## src/rtl/lcd_pkg.sv

```systemverilog
// Shared definitions for the HD44780 character LCD controller.
// Holds the FSM state encoding, the power-on init ROM with its per-entry
// post-write delay selection, the pin-bus bit positions of the packed
// {RS, RW, E, D[7:0]} bus, and the long-execution command classifier.
package lcd_pkg;

    typedef enum logic [2:0] {
        PWR_WAIT,
        LOAD,
        SETUP,
        E_HIGH,
        HOLD,
        EXEC,
        IDLE
    } state_t;

    // Which post-write execution wait a transfer needs.
    typedef enum logic [1:0] {
        DLY_EXEC,
        DLY_LONG,
        DLY_INIT1
    } dly_sel_t;

    localparam int         INIT_LEN  = 7;
    localparam logic [2:0] INIT_LAST = 3'(INIT_LEN - 1);

    localparam int PIN_RS = 10;
    localparam int PIN_RW = 9;
    localparam int PIN_E  = 8;

    // 8-bit interface, 2 lines, display on, clear, entry mode increment.
    function automatic logic [7:0] init_byte(input logic [2:0] idx);
        case (idx)
            3'd0, 3'd1, 3'd2, 3'd3: return 8'h38;
            3'd4:                   return 8'h0C;
            3'd5:                   return 8'h01;
            default:                return 8'h06;
        endcase
    endfunction

    // The first function-set needs the extended settle time; the clear needs
    // the long execution time.
    function automatic dly_sel_t init_dly(input logic [2:0] idx);
        case (idx)
            3'd0:    return DLY_INIT1;
            3'd5:    return DLY_LONG;
            default: return DLY_EXEC;
        endcase
    endfunction

    // Clear display (0x01) and return home (0x02/0x03) are the only slow
    // instructions.
    function automatic logic is_long_cmd(input logic rs, input logic [7:0] data);
        return !rs && (data[7:2] == 6'd0) && (data[1:0] != 2'd0);
    endfunction

endpackage

```

## src/rtl/lcd_delay_counter.sv

```systemverilog
// Free-running delay counter for the LCD controller timing states.
// Ports:
//   clk, rst : clock and synchronous active-high reset
//   start    : reload the count to zero (asserted on every state entry)
//   limit    : length of the current interval in cycles (must be >= 1)
//   done     : high on the last cycle of the interval (count == limit-1)
module lcd_delay_counter #(
    parameter int CNT_W = 24
) (
    input  logic             clk,
    input  logic             rst,
    input  logic             start,
    input  logic [CNT_W-1:0] limit,
    output logic             done
);

    logic [CNT_W-1:0] cnt_q;
    logic [CNT_W-1:0] cnt_d;

    always_comb begin
        cnt_d = start ? '0 : cnt_q + CNT_W'(1);
    end

    always_ff @(posedge clk) begin
        if (rst) begin
            cnt_q <= '0;
        end else begin
            cnt_q <= cnt_d;
        end
    end

    assign done = (cnt_q == limit - CNT_W'(1));

endmodule

```

## src/rtl/lcd_hd44780_ctrl.sv

```systemverilog
// HD44780 8-bit write-only timing engine.
// Runs the power-on init sequence, then accepts command/data bytes over a
// valid/ready handshake and generates setup, enable pulse, hold and
// execution-wait timing on the packed pin bus.
// Ports:
//   clk, rst   : clock and synchronous active-high reset
//   cmd_valid  : write request; cmd_ready: request can be accepted this cycle
//   cmd_rs     : 0 = instruction, 1 = data; cmd_data: byte to write
//   init_done  : init sequence finished (sticky until rst)
//   busy       : transfer, wait or init in progress
//   lcd_pins   : {RS, RW, E, D[7:0]}
module lcd_hd44780_ctrl
    import lcd_pkg::*;
#(
    parameter int T_POWERUP   = 1000000,
    parameter int T_SETUP     = 4,
    parameter int T_EPULSE    = 16,
    parameter int T_HOLD      = 4,
    parameter int T_EXEC      = 2500,
    parameter int T_EXEC_LONG = 100000,
    parameter int T_INIT1     = 250000,
    parameter int CNT_W       = 24
) (
    input  logic        clk,
    input  logic        rst,
    input  logic        cmd_valid,
    output logic        cmd_ready,
    input  logic        cmd_rs,
    input  logic [7:0]  cmd_data,
    output logic        init_done,
    output logic        busy,
    output logic [10:0] lcd_pins
);

    localparam logic [CNT_W-1:0] LIM_POWERUP = CNT_W'(T_POWERUP);
    localparam logic [CNT_W-1:0] LIM_SETUP   = CNT_W'(T_SETUP);
    localparam logic [CNT_W-1:0] LIM_EPULSE  = CNT_W'(T_EPULSE);
    localparam logic [CNT_W-1:0] LIM_HOLD    = CNT_W'(T_HOLD);
    localparam logic [CNT_W-1:0] LIM_EXEC    = CNT_W'(T_EXEC);
    localparam logic [CNT_W-1:0] LIM_LONG    = CNT_W'(T_EXEC_LONG);
    localparam logic [CNT_W-1:0] LIM_INIT1   = CNT_W'(T_INIT1);

    state_t     state_q, state_d;
    logic [2:0] idx_q, idx_d;
    logic       init_done_q, init_done_d;
    logic       rs_q, rs_d;
    logic [7:0] d_q, d_d;
    dly_sel_t   sel_q, sel_d;
    logic       cap_rs_q, cap_rs_d;
    logic [7:0] cap_data_q, cap_data_d;
    dly_sel_t   cap_sel_q, cap_sel_d;
    logic       e_q, e_d;
    logic       ready_q, ready_d;
    logic       busy_q, busy_d;

    logic             accept;
    logic             cnt_start;
    logic             cnt_done;
    logic [CNT_W-1:0] limit;

    assign accept    = cmd_valid && ready_q;
    assign cnt_start = (state_d != state_q);

    lcd_delay_counter #(.CNT_W(CNT_W)) u_delay (
        .clk   (clk),
        .rst   (rst),
        .start (cnt_start),
        .limit (limit),
        .done  (cnt_done)
    );

    always_comb begin
        limit = CNT_W'(1);
        case (state_q)
            PWR_WAIT: limit = LIM_POWERUP;
            SETUP:    limit = LIM_SETUP;
            E_HIGH:   limit = LIM_EPULSE;
            HOLD:     limit = LIM_HOLD;
            EXEC: begin
                case (sel_q)
                    DLY_LONG:  limit = LIM_LONG;
                    DLY_INIT1: limit = LIM_INIT1;
                    default:   limit = LIM_EXEC;
                endcase
            end
            default:  limit = CNT_W'(1);
        endcase
    end

    // Next-state logic.
    always_comb begin
        state_d = state_q;
        case (state_q)
            PWR_WAIT: if (cnt_done) state_d = LOAD;
            LOAD:     state_d = SETUP;
            SETUP:    if (cnt_done) state_d = E_HIGH;
            E_HIGH:   if (cnt_done) state_d = HOLD;
            HOLD:     if (cnt_done) state_d = EXEC;
            EXEC: begin
                if (cnt_done) begin
                    if (!init_done_q && idx_q != INIT_LAST) state_d = LOAD;
                    else                                    state_d = IDLE;
                end
            end
            IDLE:     if (accept) state_d = LOAD;
            default:  state_d = PWR_WAIT;
        endcase
    end

    // Registered outputs follow the state being entered so they line up
    // exactly with the state register.
    always_comb begin
        e_d     = (state_d == E_HIGH);
        ready_d = (state_d == IDLE);
        busy_d  = (state_d != IDLE);
    end

    // Byte capture, pin latching and init sequencing.
    always_comb begin
        idx_d       = idx_q;
        init_done_d = init_done_q;
        rs_d        = rs_q;
        d_d         = d_q;
        sel_d       = sel_q;
        cap_rs_d    = cap_rs_q;
        cap_data_d  = cap_data_q;
        cap_sel_d   = cap_sel_q;

        if (accept) begin
            cap_rs_d   = cmd_rs;
            cap_data_d = cmd_data;
            cap_sel_d  = is_long_cmd(cmd_rs, cmd_data) ? DLY_LONG : DLY_EXEC;
        end

        if (state_q == LOAD) begin
            if (init_done_q) begin
                rs_d  = cap_rs_q;
                d_d   = cap_data_q;
                sel_d = cap_sel_q;
            end else begin
                rs_d  = 1'b0;
                d_d   = init_byte(idx_q);
                sel_d = init_dly(idx_q);
            end
        end

        if (state_q == EXEC && cnt_done && !init_done_q) begin
            if (idx_q == INIT_LAST) init_done_d = 1'b1;
            else                    idx_d       = idx_q + 3'd1;
        end
    end

    always_ff @(posedge clk) begin
        if (rst) begin
            state_q     <= PWR_WAIT;
            idx_q       <= '0;
            init_done_q <= 1'b0;
            rs_q        <= 1'b0;
            d_q         <= '0;
            sel_q       <= DLY_EXEC;
            cap_rs_q    <= 1'b0;
            cap_data_q  <= '0;
            cap_sel_q   <= DLY_EXEC;
            e_q         <= 1'b0;
            ready_q     <= 1'b0;
            busy_q      <= 1'b1;
        end else begin
            state_q     <= state_d;
            idx_q       <= idx_d;
            init_done_q <= init_done_d;
            rs_q        <= rs_d;
            d_q         <= d_d;
            sel_q       <= sel_d;
            cap_rs_q    <= cap_rs_d;
            cap_data_q  <= cap_data_d;
            cap_sel_q   <= cap_sel_d;
            e_q         <= e_d;
            ready_q     <= ready_d;
            busy_q      <= busy_d;
        end
    end

    always_comb begin
        lcd_pins         = '0;
        lcd_pins[7:0]    = d_q;
        lcd_pins[PIN_E]  = e_q;
        lcd_pins[PIN_RW] = 1'b0;
        lcd_pins[PIN_RS] = rs_q;
    end

    assign cmd_ready = ready_q;
    assign init_done = init_done_q;
    assign busy      = busy_q;

endmodule

```

## config.mk

```make
export PLATFORM = asap7
export DESIGN_NAME = lcd_hd44780_ctrl
export DESIGN_NICKNAME = d
export VERILOG_FILES = /design/src/rtl/lcd_pkg.sv /design/src/rtl/lcd_delay_counter.sv /design/src/rtl/lcd_hd44780_ctrl.sv
export SDC_FILE = /design/constraint.sdc
export NUM_CORES = 1
export LEC_CHECK = 0
export BUFFER_PORTS_ARGS = -buffer_cell BUFx2_ASAP7_75t_R
export CORE_AREA = 1 1 10.8 15.9
export CORNER = TC
export DETAILED_ROUTE_END_ITERATION = 10
export DIE_AREA = 0 0 11.8 16.9
export GPL_TIMING_DRIVEN = 0
export PLACE_DENSITY = 0.57
export SYNTH_ARGS = -nofsm -noshare
export SYNTH_HDL_FRONTEND = slang
export SYNTH_SLANG_ARGS = --single-unit
```

## constraint.sdc

```tcl
# times in ps, capacitances in fF
create_clock -name clk -period 860 [get_ports clk]
set_clock_uncertainty 15 [all_clocks]
set_input_delay 129 -clock clk [delete_from_list [all_inputs] [get_ports clk]]
set_output_delay 129 -clock clk [all_outputs]
set_load 0.5 [all_outputs]
```

## asap7_excerpts/config.mk

```make
# From asap7/config.mk (excerpt)
# A value set with ?= is a default, which the design's own settings replace.
export DONT_USE_CELLS          = *x1p*_ASAP7* *xp*_ASAP7*
export DONT_USE_CELLS          += SDF* ICG*
export PLACE_DENSITY ?= 0.60
export MIN_ROUTING_LAYER       ?= M2
export MIN_CLK_ROUTING_LAYER   ?= M4
export MAX_ROUTING_LAYER       ?= M7
```

## asap7_excerpts/tech.lef

```lef
# From asap7/lef/asap7_tech_1x_201209.lef (excerpt)
LAYER M2
  TYPE ROUTING ;
  DIRECTION HORIZONTAL ;
  WIDTH 0.018 ;
  PITCH 0.045 0.036 ;
END M2
LAYER M3
  TYPE ROUTING ;
  DIRECTION VERTICAL ;
  PITCH 0.036 ;
  WIDTH 0.018 ;
END M3
LAYER M4
  TYPE ROUTING ;
  DIRECTION HORIZONTAL ;
  PITCH 0.048 ;
  WIDTH 0.024 ;
END M4
LAYER M5
  TYPE ROUTING ;
  DIRECTION VERTICAL ;
  PITCH 0.048 ;
  WIDTH 0.024 ;
END M5
LAYER M6
  TYPE ROUTING ;
  DIRECTION HORIZONTAL ;
  PITCH 0.064 ;
  WIDTH 0.032 ;
END M6
LAYER M7
  TYPE ROUTING ;
  DIRECTION VERTICAL ;
  PITCH 0.064 ;
  WIDTH 0.032 ;
  TYPE ROUTING ;
  DIRECTION VERTICAL ;
END M7
# From asap7/lef/asap7sc7p5t_28_R_1x_220121a.lef (excerpt)
SITE asap7sc7p5t
  CLASS CORE ;
  SIZE 0.054 BY 0.270 ;
END asap7sc7p5t
```

## asap7_excerpts/setRC.tcl

```tcl
# From asap7/setRC.tcl (excerpt)
# Resistance in kohm and capacitance in fF, per um of wire. Final timing uses extracted values instead.
set_layer_rc -layer M2 -resistance 4.62311E-02 -capacitance 1.84542E-01
set_layer_rc -layer M3 -resistance 3.63251E-02 -capacitance 1.53955E-01
set_layer_rc -layer M4 -resistance 2.03083E-02 -capacitance 1.89434E-01
set_layer_rc -layer M5 -resistance 1.93005E-02 -capacitance 1.71593E-01
set_layer_rc -layer M6 -resistance 1.18619E-02 -capacitance 1.76146E-01
set_layer_rc -layer M7 -resistance 1.25311E-02 -capacitance 1.47030E-01
set_wire_rc -signal -resistance 3.23151E-02 -capacitance 1.73323E-01
set_wire_rc -clock -resistance 5.13971E-02 -capacitance 1.44549E-01
```

## asap7_excerpts/cells.lib

```liberty
/* Excerpt of the cell library that the flow read, with its values unchanged. It holds, for a
   selection of cell families, the type with the most total area after synthesis. Some cells of the
   worst setup path after layout are included. Delay tables are given for some arcs of that path.
   Further tables are examples, with their first few index points only. Units and nominal
   conditions, the same in each file, are given once. Other cells, attributes and tables are
   omitted. */
/* asap7/lib/NLDM/asap7sc7p5t_OA_RVT_TT_nldm_211120.lib.gz */
library (asap7sc7p5t_OA_RVT_TT_nldm_211120) {
  delay_model : table_lookup;
  capacitive_load_unit (1,ff);
  leakage_power_unit : "1pW";
  time_unit : "1ps";
  voltage_unit : "1V";
  nom_temperature : 25;
  nom_voltage : 0.7;
  operating_conditions (PVT_0P7V_25C) {
    process : 1;
    temperature : 25;
    voltage : 0.7;
  }
  cell (OA211x2_ASAP7_75t_R) {
    area : 0.11664;
    leakage_power () {
      value : 158.446;
    }
    pin (Y) {
      direction : output;
      function : "(A1 * B * C) + (A2 * B * C)";
      max_capacitance : 92.16;
    }
    pin (A1) {
      direction : input;
      capacitance : 0.488092;
    }
    pin (A2) {
      direction : input;
      capacitance : 0.516908;
    }
    pin (B) {
      direction : input;
      capacitance : 0.393812;
    }
    pin (C) {
      direction : input;
      capacitance : 0.404454;
    }
  }
}
/* asap7/lib/NLDM/asap7sc7p5t_SEQ_RVT_TT_nldm_220123.lib */
library (asap7sc7p5t_SEQ_RVT_TT_nldm_220123) {
  lu_table_template (delay_template_7x7) {
    variable_1 : input_net_transition;
    variable_2 : total_output_net_capacitance;
  }
  power_lut_template (passive_power_template_7x1) {
    variable_1 : input_transition_time;
  }
  cell (DFFHQNx1_ASAP7_75t_R) {
    area : 0.2916;
    leakage_power () {
      value : 229.737;
    }
    pin (QN) {
      direction : output;
      function : "IQN";
      max_capacitance : 46.08;
      timing () {
        related_pin : "CLK";
        timing_sense : non_unate;
        timing_type : rising_edge;
        cell_fall (delay_template_7x7) {
          index_1 ("5, 10, 20, 40, 80, 160, 320");
          index_2 ("0.72, 1.44, 2.88, 5.76, 11.52, 23.04, 46.08");
          values ( \
            "45.3965, 50.6291, 58.9449, 71.3712, 92.0028, 130.155, 205.035", \
            "47.1353, 52.3665, 60.6831, 73.1098, 93.7363, 131.906, 206.78", \
            "50.4067, 55.6394, 63.9543, 76.3841, 97.0178, 135.181, 210.049", \
            "56.0443, 61.2689, 69.5821, 82.014, 102.663, 140.816, 215.688", \
            "63.7522, 69.0054, 77.3232, 89.7627, 110.403, 148.556, 223.446", \
            "74.2208, 79.4393, 87.7537, 100.194, 120.85, 159.017, 233.905", \
            "88.24, 93.4425, 101.744, 114.199, 134.848, 173.039, 247.907" \
          );
        }
      }
    }
    pin (CLK) {
      direction : input;
      capacitance : 0.474736;
      internal_power () {
        when : "(!D * !QN)";
        fall_power (passive_power_template_7x1) {
          index_1 ("5, 10, 20");
          values ( \
            "0.573837, 0.570405, 0.564506" \
          );
        }
      }
    }
    pin (D) {
      direction : input;
      capacitance : 0.558822;
    }
    ff (IQN,IQNN) {
      clocked_on : "CLK";
      next_state : "!D";
    }
  }
}
/* asap7/lib/NLDM/asap7sc7p5t_SIMPLE_RVT_TT_nldm_211120.lib.gz */
library (asap7sc7p5t_SIMPLE_RVT_TT_nldm_211120) {
  lu_table_template (delay_template_7x7_x1) {
    variable_1 : input_net_transition;
    variable_2 : total_output_net_capacitance;
  }
  cell (AND3x1_ASAP7_75t_R) {
    area : 0.08748;
    leakage_power () {
      value : 100.76;
    }
    pin (Y) {
      direction : output;
      function : "(A * B * C)";
      max_capacitance : 46.08;
    }
    pin (A) {
      direction : input;
      capacitance : 0.589755;
    }
    pin (B) {
      direction : input;
      capacitance : 0.553015;
    }
    pin (C) {
      direction : input;
      capacitance : 0.55229;
    }
  }
  cell (NAND2x1_ASAP7_75t_R) {
    area : 0.08748;
    leakage_power () {
      value : 91.2355;
    }
    pin (Y) {
      direction : output;
      function : "(!A) + (!B)";
      max_capacitance : 46.08;
    }
    pin (A) {
      direction : input;
      capacitance : 0.990183;
    }
    pin (B) {
      direction : input;
      capacitance : 0.990331;
    }
  }
  cell (OR3x1_ASAP7_75t_R) {
    area : 0.08748;
    pin (Y) {
      direction : output;
      function : "(A) + (B) + (C)";
      max_capacitance : 46.08;
      timing () {
        related_pin : "C";
        timing_sense : positive_unate;
        timing_type : combinational;
        cell_fall (delay_template_7x7_x1) {
          index_1 ("5, 10, 20, 40, 80, 160, 320");
          index_2 ("0.72, 1.44, 2.88, 5.76, 11.52, 23.04, 46.08");
          values ( \
            "27.9606, 31.5357, 37.4773, 47.77, 66.8839, 104.335, 178.991", \
            "29.074, 32.6708, 38.621, 48.8835, 68.0187, 105.477, 180.134", \
            "31.1625, 34.7543, 40.6799, 50.9759, 70.111, 107.56, 182.219", \
            "34.8504, 38.4776, 44.4442, 54.7112, 73.8859, 111.315, 185.969", \
            "40.131, 43.9123, 50.0861, 60.5315, 79.814, 117.305, 191.944", \
            "47.9471, 51.9898, 58.5046, 69.3361, 88.8213, 126.511, 201.259", \
            "60.1479, 64.6324, 71.6151, 82.9485, 102.859, 140.383, 215.225" \
          );
        }
      }
    }
    pin (A) {
      direction : input;
      capacitance : 0.591509;
    }
    pin (B) {
      direction : input;
      capacitance : 0.553062;
    }
    pin (C) {
      direction : input;
      capacitance : 0.553348;
    }
  }
}
```

After elaboration in Yosys (flattened, before gate mapping)
Index checks and enable logic that the tools add are counted.
{ "classes": {"div": 0, "n_reduce_logical": 17, "mul": 0, "n_addsub": 3, "magnitude_cmp": 0, "muxes": 16, "eq_ne": 20, "shifts": 0, "n_bitwise": 1} }
{ "op_table": {"columns": ["op", "count"], "rows": [
  ["case mux 20 bit (4 select lines)", 1],
  ["case mux 18 bit (2 select lines)", 1],
  ["adder 24 x 1 -> 24 bit (second input constant)", 1],
  ["equality test 24 bit", 1],
  ["equality test 3 bit (second input constant)", 7],
  ["two-way mux 3 bit", 7],
  ["case mux 3 bit (7 select lines)", 1],
  ["subtractor 20 x 1 -> 21 bit (second input constant)", 1],
  ["case mux 6 bit (3 select lines)", 1],
  ["equality test 3 x 2 -> 1 bit (second input constant)", 5],
  ["two-way mux 8 bit", 1],
  ["equality test 3 x 1 -> 1 bit (second input constant)", 2],
  ["logical AND 1 bit", 6],
  ["logical NOT 3 bit", 2],
  ["logical NOT 6 bit", 1],
  ["!= test 3 bit (second input constant)", 2],
  ["case mux 2 bit (2 select lines)", 1],
  ["AND reduction 2 bit", 2],
  ["OR reduction 2 bit", 2],
  ["OR reduction 4 bit", 1],
  ["adder 3 x 1 -> 3 bit (second input constant)", 1],
  ["!= test 3 bit", 1],
  ["equality test 2 x 1 -> 1 bit (second input constant)", 1],
  ["equality test 2 bit (second input constant)", 1],
  ["5 further kinds", 7]
]} }
{ "word_totals": {"out_inout_bits": 14, "latch_bits": 0, "input_bits": 12, "mem_count": 0, "romBits": 0, "register_bits": 56, "mem_bits_rw": 0, "word_cells": 70} }

Longest topological paths before layout
{ "depth": {"ltp_word": 9, "ltp_mapped": 11, "depth_no_buf": 8} }

Cells and area by module
A second synthesis with hierarchy kept.
{ "unflattened": {"cells_unflattened": 396, "area_unflattened_um2": 50.359} }
{ "by_module_without_submodules": {"columns": ["module", "area_each_um2", "instances", "seq_area_each_um2", "cells_per_inst"], "rows": [
  ["lcd_delay_counter", 25.880, 1, 6.998, 206],
  ["lcd_hd44780_ctrl", 24.480, 1, 9.040, 190]
]} }

Worst setup path before layout
OpenSTA, ideal clock, no wires.
{ "synth_timing": {"kind": "register to register", "startpoint": "register u_delay.cnt_q[1]", "endpoint": "register u_delay.cnt_q[23]", "synth_period_minus_slack_ps": 469.8, "required_time_ps": 830.2, "setup_ps": 14.8, "path_buffers": 2, "stages_incl_launch_ff": 11, "slack_ps": 390.2, "arrival_time_ps": 440.0, "path_cell_list": "DFFHQNx1 BUFx4f OR5x1 OR5x1 BUFx3 OR3x1 OR5x1 OR3x1 OR3x1 XOR2x2 AND2x4"} }
{ "synth_between": {"elab_chain_cells": 5, "word_cells_on_any_way": 10, "classes_between": "add/sub (1); eq/ne (2); mux (6); reduce/logical (1)"} }
{ "synth_rtl": {"columns": ["item", "line_no", "rtl"], "rows": [
  ["start, declared", "lcd_delay_counter.sv:17", "logic [CNT_W-1:0] cnt_q;"],
  ["start signal, assigned", "lcd_delay_counter.sv:28", "cnt_q <= cnt_d;"],
  ["equality test 24 bit", "lcd_delay_counter.sv:32", "assign done = (cnt_q == limit - CNT_W'(1));"],
  ["two-way mux 3 bit (on tied branches)", null, null],
  ["case mux 3 bit (7 select lines)", "lcd_hd44780_ctrl.sv:93", "case (state_q)"],
  ["!= test 3 bit", "lcd_hd44780_ctrl.sv:62", "assign cnt_start = (state_d != state_q);"],
  ["OR reduction 2 bit (no line)", null, null]
]} }
Several ways; a longest one is shown, not always the timed one.
A chain may end at the register's enable or synchronous reset.

Worst setup path in the final report
{ "layout_timing": {"startpoint": "register u_delay.cnt_q[4]", "endpoint": "register u_delay.cnt_q[23]"} }
The elaborated chain is that of the path after synthesis.

Cells and area after synthesis, for the excerpt's cell types
{ "synth_cell_usage": {"columns": ["cell_type", "count", "area_um2"], "rows": [
  ["DFFHQNx1", 55, 16.038],
  ["NAND2x1", 33, 2.887],
  ["OA211x2", 20, 2.333],
  ["AND3x1", 22, 1.925],
  ["OR3x1", 22, 1.925],
  ["types not in the excerpt (24)", 174, 17.059],
  ["total", 326, 42.165]
]} }

Worst setup path after layout, arc by arc
Extracted parasitics: loads include the wires, and delays are computed at the effective capacitance, not at the whole load.
{ "layout_path_start": {"kind": "register to register", "launch_clk_at_ps": 59.7} }
{ "layout_path_arcs": {"columns": ["cell_type", "pins", "edges", "input_wire_delay_ps", "input_slew_ps", "load_cap_fF", "cell_delay_ps"], "rows": [
  ["DFFHQNx1", "CLK->QN", "rise->fall", 0.0, 30.5, 4.26, 72.6],
  ["OR5x1", "E->Y", "fall->fall", 0.2, 45.9, 4.94, 72.2],
  ["OR5x1", "E->Y", "fall->fall", 1.2, 48.2, 0.73, 52.7],
  ["BUFx3", "A->Y", "fall->fall", 0.1, 16.3, 6.00, 26.4],
  ["OR3x1", "B->Y", "fall->fall", 1.0, 19.2, 4.06, 44.2],
  ["OR5x1", "E->Y", "fall->fall", 0.6, 36.0, 3.45, 64.9],
  ["OR3x1", "C->Y", "fall->fall", 0.5, 36.9, 3.41, 45.6],
  ["OR3x1", "C->Y", "fall->fall", 0.4, 31.3, 1.71, 37.9],
  ["XOR2x2", "B->Y", "fall->rise", 0.1, 19.4, 1.26, 37.0],
  ["AND2x4", "B->Y", "rise->rise", 0.1, 11.8, 0.64, 18.0]
]} }
{ "layout_path_end": {"arrival_time_ps": 535.5, "required_time_ps": 894.9, "slack_ps": 359.4} }

==> impl_metrics.env <==
export IMPL_synthesis_nets=338
export IMPL_area_delta_synth_final_pct=15.4
export IMPL_die_w_um=11.8
export IMPL_post_route_drc_count=0
export IMPL_setup_viol=0
export IMPL_synth_avg_cell_area_um2=0.129
export IMPL_yosysTopAreaCell="DFFHQNx1"
export IMPL_yosysSeqAreaShare_pct=38.0
export IMPL_status="completed"
export IMPL_postPlaceCellArea_um2=47.1
export IMPL_rsz0062_at_grt="false"
export IMPL_overflow=0
export IMPL_start_kind="register"
export IMPL_cts_setup_buffers=0
export IMPL_ff2ff_path_depth=9
export IMPL_place_ws_ps=364
export IMPL_final_cell_mix="DFFHQNx1, BUFx2, NAND2x1"
export IMPL_crit_path_start="u_delay.cnt_q[4]"
export IMPL_route_detailed_vias_per_inst=6.07
export IMPL_drtIter0Drc=56
export IMPL_max_freq_ghz=2.00
export IMPL_n_antenna_cell=0
export IMPL_cts_root_buf="BUFx4"
export IMPL_cp_max_fo=7
export IMPL_fin_setup_tns_ps=0
export IMPL_crit_chain="OR5x1 > OR5x1 > BUFx3 > OR3x1 > OR5x1 > OR3x1 > OR3x1 > XOR2x2 > AND2x4"
export IMPL_clkSlewWorstSetupHoldPaths_ps=31
export IMPL_wl_per_cell_um=1.70
export IMPL_htreeDepth=2
export IMPL_cts_tree="done"
export IMPL_die_y_um=16.9
export IMPL_start_util_pct=29.6
export IMPL_crit_path_top_delay_cell="DFFHQNx1"
export IMPL_path_delay_family="simple AND/OR/NAND/NOR gates"
export IMPL_num_io_pins=26
export IMPL_syn_cell_area_um2=42.2
export IMPL_fin_crit_sh_pct=58.2
export IMPL_relSlewSlack_pct=80.7
export IMPL_cts_buffers_inserted=5
export IMPL_core_area_um2=143
export IMPL_setup_slack_ps=359
export IMPL_cap_violations=0
export IMPL_fill_cells=683
export IMPL_peakVddDrop_mv=1.09
export IMPL_synth_warnings=1
export IMPL_row_count=54
export IMPL_vias=2830
export IMPL_crit_arrival_ps=535
export IMPL_multi_input_area_um2=23.2
export IMPL_wl_um=794
export IMPL_synth_top_area_share_pct=38.0
export IMPL_die_area_um2=199
export IMPL_ys_seq_elements=55
export IMPL_holdWs_ps=42.2
export IMPL_path_buf_inv=1
export IMPL_hold_viol=0
export IMPL_nets=369
export IMPL_dp_cells=458
export IMPL_fin_area_um2=48.7
export IMPL_finalMaxSlewViolations=0
export IMPL_crit_type="reg -> reg"
export IMPL_layout_commonest_cell="DFFHQNx1"
export IMPL_clk_latency_ps=60
export IMPL_p_leak_nw=47.5
export IMPL_synthTopCellsByArea="DFFHQNx1, NAND2x1, OA211x2"
export IMPL_fin_crit_ps=501
export IMPL_seq_area_um2=16.0
export IMPL_grt_max_degree=18
export IMPL_cp_num_cells=9
export IMPL_crit_path_max_incr_delay_ps=73
export IMPL_cp_required_ps=895
export IMPL_cts_resized=0
export IMPL_dp_hpwl_um=618
export IMPL_holdPathStages=1
export IMPL_hold_path_class="reg -> reg"
export IMPL_syn_inst=326
export IMPL_worstMarginPinSlew_ps=61.8
export IMPL_cts_sinks=55
export IMPL_p_per_area_nw_per_um2=2970
export IMPL_grt_pass1_vias=2720
export IMPL_cts_buffer_depth=2
export IMPL_gp_congestion=0.543
export IMPL_grt_usage_pct=4.96
export IMPL_synth_distinct_cells=29
export IMPL_ctsHoldBuffers=0
export IMPL_grt_first_pass_wirelength_mm=1.28
export IMPL_hp_start="d_q[5]"
export IMPL_instances_no_fill=466
export IMPL_reg2reg_from="u_delay.cnt_q[4]"
export IMPL_dr_pass1_iters=4
export IMPL_io_buffers=24
export IMPL_postRouteAntennaNets=0
export IMPL_worstSetupEndpointType="register"
export IMPL_drive_above_1_share_pct=35.2
[per-stage QoR]
step	utilization [%]	power, mW
floorplan	-	0.0827
global placement	33.0	0.0844
detailed placement	33.0	0.0844
CTS	34.1	0.146
global route	34.1	0.148
finish	34.1	0.144
[path summary, 6_finish.rpt]
path,end,slack (ps)
min,d_q[5],42
max reg2reg,u_delay.cnt_q[23],359
min reg2reg,d_q[5],42
max,u_delay.cnt_q[23],359
[cells in the mapped netlist]
cell and count:
NOR2x1 13, OR3x1 22, BUFx3 2, AND4x1 7, OR5x1 11, TIELOx1 1, BUFx4f 1, AND2x4 1
NAND2x1 33, OA211x2 20, AND5x1 1, NAND3x1 1, DFFHQNx1 55, BUFx2 20, OAI21x1 16, OA21x2 12
XOR2x2 8, AO32x1 1, INVx1 26, NOR3x1 2, OR4x1 4, AND3x1 22, OR2x2 5, AO22x1 1
AND2x2 15, AO21x1 8, XNOR2x2 10, AOI211x1 4, AOI21x1 4
[where the power goes]
part           switching (mW)  total [mW]  internal [mW]  leakage (nW)
Clock                  0.0248      0.0634         0.0385          2.34
Sequential           0.000248      0.0758         0.0755          12.0
Combinational         0.00287     0.00519        0.00228          33.1
[sequential cells by signal (all words and copies together), names as in the netlist]
register	flops
cmd_ready	1
rs_q	1
cap_sel_q	1
cap_rs_q	1
busy	1
init_done	1
idx_q	3
d_q	8
sel_q	2
cap_data_q	8
e_q	1
state_q	3
u_delay.cnt_q	24
[logic make-up (layout without fill, tap and decap cells)]
| logic type | Yosys count | in the layout | synth area share (%) |
|---|---|---|---|
| other cells | 1 | 1 | 0.104 |
| flops | 55 | 55 | 38.0 |
| compound gates | 66 | 66 | 17.9 |
| buf+inv | 49 | 81 | 6.85 |
| simple gates | 137 | 137 | 30.3 |
| xor+xnor | 18 | 18 | 6.85 |
[layout make-up]
cell class,instances,share of cell area [%]
tie,1,0.0899
sequential,55,33.0
timing repair buffer,24,3.60
buffer,23,3.60
clock buffer,8,3.27
tap,108,6.47
inverter,26,2.34
multi-input combinational,221,47.7
[layer usage]
| metal | global-route usage [%] | vias to the layer above | wire [µm] |
|---|---|---|---|
| M7 | 0 | - | 0 |
| M6 | 0 | 0 | 0 |
| M5 | 1.04 | 0 | 9 |
| M4 | 1.36 | 9 | 47 |
| M3 | 11.5 | 107 | 444 |
| M2 | 9.84 | 1528 | 292 |
| M1 | - | 1186 | - |
Note: power is estimated with default switching activity, not from simulation.
